## src/rtl/hex_entry_pkg.sv

```systemverilog
// Shared constants for the hex entry bank: button indices, segment codes
// and a small helper for the active-low 7-segment lookup.
package hex_entry_pkg;

   // Button bit positions inside btn_n / push vectors
   localparam int BTN_LEFT  = 0;
   localparam int BTN_RIGHT = 1;
   localparam int BTN_SET   = 2;

   // Active-low segment codes, bit order gfedcba
   localparam logic [6:0] SEG_BLANK = 7'h7F;
   localparam logic [6:0] SEG_ZERO  = 7'h40;

   // Hex digit -> active-low segments; index 0 is the rightmost entry
   localparam logic [15:0][6:0] SEG_LUT = {
      7'h0E, 7'h06, 7'h21, 7'h46,   // F E d C
      7'h03, 7'h08, 7'h10, 7'h00,   // b A 9 8
      7'h78, 7'h02, 7'h12, 7'h19,   // 7 6 5 4
      7'h30, 7'h24, 7'h79, 7'h40    // 3 2 1 0
   };

   // Cursor movement resolved from one cycle of button pushes
   typedef enum logic [1:0] {
      MOVE_NONE  = 2'd0,
      MOVE_LEFT  = 2'd1,
      MOVE_RIGHT = 2'd2
   } move_e;

   function automatic logic [6:0] hex_to_seg(input logic [3:0] hex);
      return SEG_LUT[hex];
   endfunction

endpackage

```

## src/rtl/hex_entry_bank_seg7_decode.sv

```systemverilog
// Combinational hex nibble to active-low 7-segment decoder (gfedcba).
module seg7_decode
   import hex_entry_pkg::*;
(
   input  logic [3:0] hex,
   output logic [6:0] seg_n
);

   // Pure table lookup, no state
   always_comb begin
      seg_n = hex_to_seg(hex);
   end

endmodule

```

## src/rtl/hex_entry_bank.sv

```systemverilog
// Keypad-style hex editor for NUM_REGS registers of DATA_W bits. Three
// buttons move a cursor and write nibbles; the core may load whole
// registers. The selected page is shown on DIGITS active-low displays
// with the cursor digit blinking.
module hex_entry_bank
   import hex_entry_pkg::*;
#(
   parameter int DATA_W   = 128,
   parameter int DIGITS   = 8,
   parameter int NUM_REGS = 2,
   parameter int BLINK_W  = 24,
   localparam int SEL_W     = (NUM_REGS > 1) ? $clog2(NUM_REGS) : 1,
   localparam int PAGES     = DATA_W / (4 * DIGITS),
   localparam int PAGE_W    = (PAGES > 1) ? $clog2(PAGES) : 1
)
(
   input  logic                         clk,
   input  logic                         reset,
   input  logic [2:0]                   btn_n,
   input  logic [3:0]                   nibble_in,
   input  logic [SEL_W-1:0]             reg_sel,
   input  logic [PAGE_W-1:0]            page,
   input  logic                         ld_valid,
   input  logic [SEL_W-1:0]             ld_sel,
   input  logic [DATA_W-1:0]            ld_data,
   output logic [NUM_REGS*DATA_W-1:0]   regs_out,
   output logic [7*DIGITS-1:0]          seg_n,
   output logic [DIGITS-1:0]            cursor_led,
   output logic                         wr_pulse
);

   localparam int CUR_W     = (DIGITS > 1) ? $clog2(DIGITS) : 1;
   localparam int NIB_W     = (DATA_W > 4) ? $clog2(DATA_W / 4) : 1;
   localparam int LSB_W     = NIB_W + 2;
   localparam int PAGE_BITS = 4 * DIGITS;

   // ---------------------------------------------------------------
   // State
   // ---------------------------------------------------------------
   logic [2:0]                        s1_q, s1_d;
   logic [2:0]                        s2_q, s2_d;
   logic [2:0]                        s3_q, s3_d;
   logic [1:0]                        vld_q, vld_d;
   logic [2:0]                        arm_q, arm_d;
   logic [CUR_W-1:0]                  cursor_q, cursor_d;
   logic [NUM_REGS-1:0][DATA_W-1:0]   regs_q, regs_d;
   logic [BLINK_W-1:0]                blink_q, blink_d;
   logic                              wr_pulse_q, wr_pulse_d;
   logic [DIGITS-1:0][6:0]            seg_n_q, seg_n_d;
   logic [DIGITS-1:0]                 cursor_led_q, cursor_led_d;

   // ---------------------------------------------------------------
   // Combinational helpers
   // ---------------------------------------------------------------
   logic [2:0]               push;
   move_e                    move;
   logic                     page_ok;
   logic                     reg_ok;
   logic                     ld_ok;
   logic                     set_ok;
   logic [NIB_W-1:0]         set_idx;
   logic [LSB_W-1:0]         set_lsb;
   logic [PAGE_W-1:0]        pg_idx;
   logic [LSB_W-1:0]         pg_lsb;
   logic [DATA_W-1:0]        sel_reg;
   logic [PAGE_BITS-1:0]     page_word;
   logic [DIGITS-1:0][6:0]   dec_seg;

   // Synchroniser chain, post-reset qualification and falling-edge detect.
   // vld_q marks when s2 holds a genuinely sampled level rather than the
   // reset value; a button only arms once it has been seen released, so a
   // press held through reset never fires.
   always_comb begin
      s1_d  = btn_n;
      s2_d  = s1_q;
      s3_d  = s2_q;
      vld_d = {vld_q[0], 1'b1};
      arm_d = arm_q | ({3{vld_q[1]}} & s2_q);
      push  = arm_q & s3_q & ~s2_q;
   end

   // Resolve cursor movement: set freezes the cursor, opposing moves cancel
   always_comb begin
      move = MOVE_NONE;
      if (!push[BTN_SET]) begin
         if (push[BTN_LEFT] && !push[BTN_RIGHT]) begin
            move = MOVE_LEFT;
         end else if (push[BTN_RIGHT] && !push[BTN_LEFT]) begin
            move = MOVE_RIGHT;
         end
      end
   end

   // Cursor counter, modulo DIGITS in both directions
   always_comb begin
      cursor_d = cursor_q;
      case (move)
         MOVE_LEFT: begin
            cursor_d = (cursor_q == CUR_W'(DIGITS - 1)) ? '0 : cursor_q + CUR_W'(1);
         end
         MOVE_RIGHT: begin
            cursor_d = (cursor_q == '0) ? CUR_W'(DIGITS - 1) : cursor_q - CUR_W'(1);
         end
         default: ;
      endcase
   end

   // Write arbitration: a load beats a set to the same register,
   // writes to different registers both land in the same cycle
   always_comb begin
      page_ok = (32'(page) < PAGES);
      reg_ok  = (32'(reg_sel) < NUM_REGS);
      ld_ok   = ld_valid && (32'(ld_sel) < NUM_REGS);
      set_ok  = push[BTN_SET] && page_ok && reg_ok;
      set_idx = NIB_W'(32'(page) * DIGITS + 32'(cursor_q));
      set_lsb = {set_idx, 2'b00};
      regs_d  = regs_q;
      for (int r = 0; r < NUM_REGS; r++) begin
         if (ld_ok && (ld_sel == SEL_W'(r))) begin
            regs_d[r] = ld_data;
         end else if (set_ok && (reg_sel == SEL_W'(r))) begin
            regs_d[r][set_lsb +: 4] = nibble_in;
         end
      end
      wr_pulse_d = ld_ok | set_ok;
   end

   // Free-running blink counter; its MSB is the blink phase
   always_comb begin
      blink_d = blink_q + BLINK_W'(1);
   end

   // Select the visible page of the edited register
   always_comb begin
      sel_reg   = reg_ok ? regs_q[reg_sel] : '0;
      pg_idx    = page_ok ? page : '0;
      pg_lsb    = LSB_W'(32'(pg_idx) * PAGE_BITS);
      page_word = sel_reg[pg_lsb +: PAGE_BITS];
   end

   // One decoder per displayed digit
   for (genvar d = 0; d < DIGITS; d++) begin : g_dec
      seg7_decode u_dec (
         .hex   (page_word[4*d +: 4]),
         .seg_n (dec_seg[d])
      );
   end

   // Display image: blank everything on a bad page, blank the cursor digit
   // during the high blink phase
   always_comb begin
      for (int d = 0; d < DIGITS; d++) begin
         if (!page_ok) begin
            seg_n_d[d] = SEG_BLANK;
         end else if (blink_q[BLINK_W-1] && (cursor_q == CUR_W'(d))) begin
            seg_n_d[d] = SEG_BLANK;
         end else begin
            seg_n_d[d] = dec_seg[d];
         end
      end
      cursor_led_d = DIGITS'(1) << cursor_q;
   end

   // All state flops with synchronous active-high reset
   always_ff @(posedge clk) begin
      if (reset) begin
         s1_q         <= 3'b111;
         s2_q         <= 3'b111;
         s3_q         <= 3'b111;
         vld_q        <= '0;
         arm_q        <= '0;
         cursor_q     <= '0;
         regs_q       <= '0;
         blink_q      <= '0;
         wr_pulse_q   <= 1'b0;
         seg_n_q      <= {DIGITS{SEG_ZERO}};
         cursor_led_q <= DIGITS'(1);
      end else begin
         s1_q         <= s1_d;
         s2_q         <= s2_d;
         s3_q         <= s3_d;
         vld_q        <= vld_d;
         arm_q        <= arm_d;
         cursor_q     <= cursor_d;
         regs_q       <= regs_d;
         blink_q      <= blink_d;
         wr_pulse_q   <= wr_pulse_d;
         seg_n_q      <= seg_n_d;
         cursor_led_q <= cursor_led_d;
      end
   end

   assign regs_out   = regs_q;
   assign seg_n      = seg_n_q;
   assign cursor_led = cursor_led_q;
   assign wr_pulse   = wr_pulse_q;

endmodule

```

## config.mk

```make
export PLATFORM = ihp-sg13g2
export DESIGN_NAME = hex_entry_bank
export DESIGN_NICKNAME = d
export VERILOG_FILES = /design/src/rtl/hex_entry_pkg.sv /design/src/rtl/hex_entry_bank_seg7_decode.sv /design/src/rtl/hex_entry_bank.sv
export SDC_FILE = /design/constraint.sdc
export NUM_CORES = 1
export LEC_CHECK = 0
export BUFFER_PORTS_ARGS = -buffer_cell sg13g2_buf_2
export CAP_MARGIN = 20
export CORE_MARGIN = 24
export CORE_UTILIZATION = 55
export DETAILED_ROUTE_END_ITERATION = 8
export PLACE_DENSITY = 0.92
export SLEW_MARGIN = 20
export SYNTH_ARGS = -nofsm -noshare
export SYNTH_HDL_FRONTEND = slang
export SYNTH_HIERARCHICAL = 1
export SYNTH_SLANG_ARGS = --single-unit
```

## constraint.sdc

```tcl
create_clock -name clk -period 3.2 [get_ports clk]
set_input_delay 0 -clock clk [delete_from_list [all_inputs] [get_ports clk]]
set_output_delay 0 -clock clk [all_outputs]
set_load 0.05 [all_outputs]
```

Yosys cells after proc, flatten, opt, wreduce, memory -nomap -nowiden
Memories as Yosys holds them, arrays and structs flattened.
Index checks and enable logic that the tools add are counted.
Storage, ports and cells
  bits in registers: 362
  latch bits: 0
  memory bits (writable): 0
  memory bits (read-only): 896
  bits of input ports: 142
  output and inout port bits: 321
  word-level logic and storage cells: 130
  memories kept: 8
Operators by class
  add/sub/neg operators: 5
  multiply operators: 0
  div/mod/pow operators: 0
  order comparisons: 9
  eq/ne operators: 9
  shift-type cells: 4
  muxes and demuxes: 31
  bitwise logic cells: 8
  reduce and logical (&&, ||, !) cells: 28
Memories
  (name not given): depth 16, width 7, rd ports 1, clocked after Yosys merged registers in 0, wr ports 0, RTL line hex_entry_pkg.sv:30  | return SEG_LUT[hex];
  (name not given): depth 16, width 7, rd ports 1, clocked after Yosys merged registers in 0, wr ports 0, RTL line hex_entry_pkg.sv:30
  (name not given): depth 16, width 7, rd ports 1, clocked after Yosys merged registers in 0, wr ports 0, RTL line hex_entry_pkg.sv:30
  (name not given): depth 16, width 7, rd ports 1, clocked after Yosys merged registers in 0, wr ports 0, RTL line hex_entry_pkg.sv:30
  (name not given): depth 16, width 7, rd ports 1, clocked after Yosys merged registers in 0, wr ports 0, RTL line hex_entry_pkg.sv:30
  (name not given): depth 16, width 7, rd ports 1, clocked after Yosys merged registers in 0, wr ports 0, RTL line hex_entry_pkg.sv:30
  2 more memories
Operator list (count)
  $mux W128: 6
  $bwmux W128: 2
  $shift A4 B9 Y128 const A: 1
  $shiftx A128 B8 Y32: 1
  $shiftx A4 B9 Y128: 1
  $mux W7: 8
  $mux W6: 8
  $lt A4 B5 Y1 const B: 8
  $add A24 B1 Y24 const B: 1
  $reduce_or A2 Y1: 8
  $logic_and A1 B1 Y1: 14
  $eq A3 B3 Y1 const B: 4
  $and A3 B3 Y3: 3
  $neg A7 Y9: 1
  $shl A1 B3 Y8 const A: 1
  $eq A3 B2 Y1 const B: 2
  $mux W2: 3
  $mux W3: 2
  $pmux W3 S2: 1
  $reduce_bool A2 Y1: 3
  $add A5 B3 Y5: 1
  $add A3 B1 Y3 const B: 1
  $eq A3 B1 Y1 const B: 1
  $logic_not A3 Y1: 1
  other kinds (10): 12

Logic depth before layout (Yosys ltp)
  depth after elaboration: 9
  gate-level depth with buffers: 11

Cells and area by module
The synthesis kept the hierarchy.
Modules (own cells, without submodules)
  hex_entry_bank: times used 1, cells each 1778, area an instance 33286.9 um2
  seg7_decode at g_dec[1].u_dec ...: times used 6, cells each 38, area an instance 448.1 um2
  seg7_decode at g_dec[2].u_dec: times used 1, cells each 39, area an instance 442.6 um2
  seg7_decode at g_dec[0].u_dec: times used 1, cells each 37, area an instance 442.6 um2

Worst setup path before layout
Ideal clock, no wire load.
  path type: input to register
  start point: input page[1]
  end point: register seg_n_q, in the netlist seg_n[3]
  setup time: 0.126 ns
  arrival: 1.364 ns
  data required time: 3.074 ns
  path slack: 1.710 ns
  stages: 11
  path buffers: 4
  cell sequence: buf_4 > buf_2 > buf_2 > mux4_1 > mux2_1 > buf_16 > nand2b_2 > and2_1 > a221oi_1 > inv_1 > a21oi_1
RTL lines
  start, declared: RTL line hex_entry_bank.sv:22  | input logic [PAGE_W-1:0] page,
  end signal, assigned: RTL line hex_entry_bank.sv:176  | seg_n_q <= {DIGITS{SEG_ZERO}};
  end signal, assigned: RTL line hex_entry_bank.sv:188  | seg_n_q <= seg_n_d;
  end, declared: RTL line hex_entry_bank.sv:49  | logic [DIGITS-1:0][6:0] seg_n_q, seg_n_d;

Worst setup path in the final report
  start point: register cursor_q[1]
  end point: register regs_q, in the netlist regs_out[169]
Between the ends
  longest elaborated chain between the ends: 6
  elaborated cells on any way between the ends: 7
Ends and longest elaborated chain
  start, declared: RTL line hex_entry_bank.sv:45  | logic [CUR_W-1:0] cursor_q, cursor_d;
  start signal, assigned: RTL line hex_entry_bank.sv:184  | cursor_q <= cursor_d;
  $add A5 B3 Y5 *: RTL line hex_entry_bank.sv:115  | set_idx = NIB_W'(32'(page) * DIGITS + 32'(cursor_q));
  $neg A7 Y9 *: RTL line hex_entry_bank.sv:122  | regs_d[r][set_lsb +: 4] = nibble_in;
  $shiftx A4 B9 Y128 or $shift A4 B9 Y128 (tied branches): RTL line hex_entry_bank.sv:122
  $bwmux W128 *: RTL line hex_entry_bank.sv:122
  $mux W128 *: RTL line hex_entry_bank.sv:121  | end else if (set_ok && (reg_sel == SEL_W'(r))) begin
  $mux W128 *: RTL line hex_entry_bank.sv:119  | if (ld_ok && (ld_sel == SEL_W'(r))) begin
  end signal, assigned: RTL line hex_entry_bank.sv:185  | regs_q <= regs_d;
  end, declared: RTL line hex_entry_bank.sv:46  | logic [NUM_REGS-1:0][DATA_W-1:0] regs_q, regs_d;
Every way passes the cells marked *; elsewhere a longest branch is shown, timed or not. The select of a mux whose other input is x is not followed.
A chain may end at the register's enable or synchronous reset.

==> metrics.csv <==
metric;value;unit
synth_seq_cells;362;
port_buffers;462;
start_kind;flop;
dp_cells;2883;
path_max_fanout;8;
cts_tree;done;
setup_viol;0;
n_antenna_cell;0;
highest-signal-layer;Metal5;
ys_seq_area_share;48.1;%
power;12.2;mW
leakagePower;1540;nW
end_kind;flop;
cts.sinks;362;
initial_utilization;56.3;%
rows;67;
syn_area;36900;sq um
wl_metal2;55100;microns
synth_warnings;11;
hpwl;93400;microns
synth_cell_types;38;
htree_levels;3;
gp_congestion;0.616;
power_density;259;nW/um^2
hold_viol;0;
slowest_delay;0.53;ns
antenna_found_initial;0;
drv_slew;0;
areaGrowthSynthToFinish;27.7;%
clk_pin_slew;0.03;ns
wl;122000;microns
cap_viol_max_count;0;
core-area;65500;sq um
fillers;2663;
r2r_slack;1.07;ns
place_area;42400;sq um
reg2reg_depth;7;
crit_chain;buf_1 -> inv_2 -> nor3_1 -> buf_1 -> nand2_1 -> a221oi_1 -> nor2_1;
holdPathEnd;regs_out[219]$_SDFFE_PP0P_;
setup-tns-final;0;ns
rsz0062_at_grt;false;
dr_total_vias;21894;
ir_worst_vdd;7810;uV
fin_crit_sh;66.5;%
cts_max_path_buffers;3;
dr.pass1.iters;5;
instances_no_fill;3076;
stdcell_area;47100;sq um
postCtsSetupBuffers;0;
grt_max_degree;9;
cpMostUsedCell;buf_1;
wl_metal4;15000;microns
critical_path.top_delay_family;simple AND/OR/NAND/NOR gates;
die_w;307;microns
slowest_stage;nor3_1;
layout_min_cycle_time;2.13;ns
wire_per_inst;39.8;microns
final_layout_size_suffix_gt1_share;19.0;%
drc;0;
cts_buffers;55;
drt-initial-drc-count;2588;
grt_pass1_vias;20201;
yosys_most_used_dff;dfrbpq_1;
grt_first_pass_wirelength;172000;microns
ff_latch_area;17700;sq um
critPathArrivalTime;2.34;ns
routed_via_density;7.12;
clock_skew;0.0140;ns
syn_inst;2082;
status;finished clean;
crit_type;flop to flop;
nWellTaps;0;
fin_nets;3217;
whs_path_depth;3;
post_cts_resized;0;
syn_avg_cell_area;17.7;sq um
wl_metal3;51300;microns
min_from;nibble_in[3];
groute.usage.overall;16.3;%
regToRegStartpoint;cursor_q[1]$_SDFFE_PP0P_;
relSlewSlack;70.2;%
timing.rr.end;regs_out[169]$_SDFFE_PP0P_;
worstMarginPinSlew;0.746;ns
ant_nets;0;
clk_latency;0.34;ns
hold_buffers;135;
hold_path_class;input port to flop;
die_area;94200;sq um
cts-root-buf;buf_8;
io_pins;463;
die_h;307;microns
cp.buffers_inverters;3;
grt_overflow;0;
fmax;470;MHz
crit_required;3.41;ns
multi_input_area;15900;sq um
drv_fanout;0;
## area by class of cell
cell class	count	area share, %
clock buffers	58	5.17
inverters	54	0.790
multi-input cells	1418	33.7
flip-flops and latches	362	37.7
tie cells	362	5.58
repair buffers	822	17.1
## cells by family after synthesis
family | Yosys count | synth area share, %
xor+xnor | 26 | 1.02
compound gates | 687 | 19.4
buf+inv | 301 | 8.86
other cells | 1 | 0.0197
mux | 99 | 8.34
flops | 362 | 48.1
simple gates | 606 | 14.2
## synthesized netlist by cell type, types with 34 or more instances
master | n | area (sq um)
dfrbpq_1 | 362 | 17700
o21ai_1 | 285 | 2590
nor2_1 | 204 | 1480
a22oi_1 | 165 | 1790
buf_1 | 130 | 943
nand2_1 | 123 | 893
a21oi_1 | 122 | 1110
a221oi_1 | 115 | 1670
mux4_1 | 64 | 2440
nand3_1 | 58 | 526
and2_1 | 50 | 454
buf_2 | 49 | 445
inv_1 | 47 | 256
nor2b_1 | 38 | 345
mux2_1 | 34 | 617
## where the power goes
part	total (mW)	internal, mW	switching [mW]
Sequential	6.57	6.42	0.148
Combinational	1.80	0.628	1.17
Clock	3.80	2.42	1.38
## per-stage QoR
stage               hold WS (ns)  utilization, %  worst slack [ns]
floorplan                  0.105               -              1.71
global placement           0.185            64.7              1.09
detailed placement         0.185            64.7              1.01
CTS                       0.0137            71.8              1.13
global route              0.0439            71.8             0.956
finish                    0.0570            71.8              1.07
## cells in the final DEF (no fill, tap or decap), types with 47 or more instances in the layout
master	Yosys	layout
and2_1	50	50
nand3_1	58	58
dlygate4sd3_1	0	135
tiehi	1	362
a221oi_1	115	115
a21oi_1	122	122
buf_2	49	466
buf_1	130	221
o21ai_1	285	285
nand2_1	123	123
mux4_1	64	64
inv_1	47	47
nor2_1	204	204
a22oi_1	165	165
buf_16	8	49
dfrbpq_1	362	362
## per-layer routing
metal / GRT usage (%) / vias to the layer above
Metal3: 24.2 / 1943
Metal4: 3.11 / 74
Metal1: - / 9529
Metal5: 0.197 / -
Metal2: 39.4 / 10348
## how the worst max path moves through the flow
stage / endpoint / start / depth (start not counted) / slack, ns
3_5_place_dp: seg_n[7]$_SDFF_PP0_ / page[1] / 12 / 1.01
5_1_grt: regs_out[169]$_SDFFE_PP0P_ / cursor_q[1]$_SDFFE_PP0P_ / 7 / 0.96
6_report: regs_out[169]$_SDFFE_PP0P_ / cursor_q[1]$_SDFFE_PP0P_ / 7 / 1.07
4_1_cts: regs_out[231]$_SDFFE_PP0P_ / s2_q[2]$_SDFF_PP1_ / 7 / 1.13
3_3_place_gp: seg_n[10]$_SDFF_PP0_ / page[1] / 12 / 1.09
2_1_floorplan: seg_n[3]$_SDFF_PP0_ / page[1] / 11 / 1.71
## tightest hold or removal path, cell delays in order
cell and delay, ns:
buf_2 0.08, inv_1 0.16, o21ai_1 0.11
## registers in the layout, summed over array words and instances, names as in the netlist
signal      flops
cursor_q        3
s3_q            3
s1_q            3
cursor_led      8
blink_q        24
s2_q            3
arm_q           3
seg_n          56
regs_out      256
wr_pulse        1
vld_q           2
Note: power is estimated with default switching activity, not from simulation.
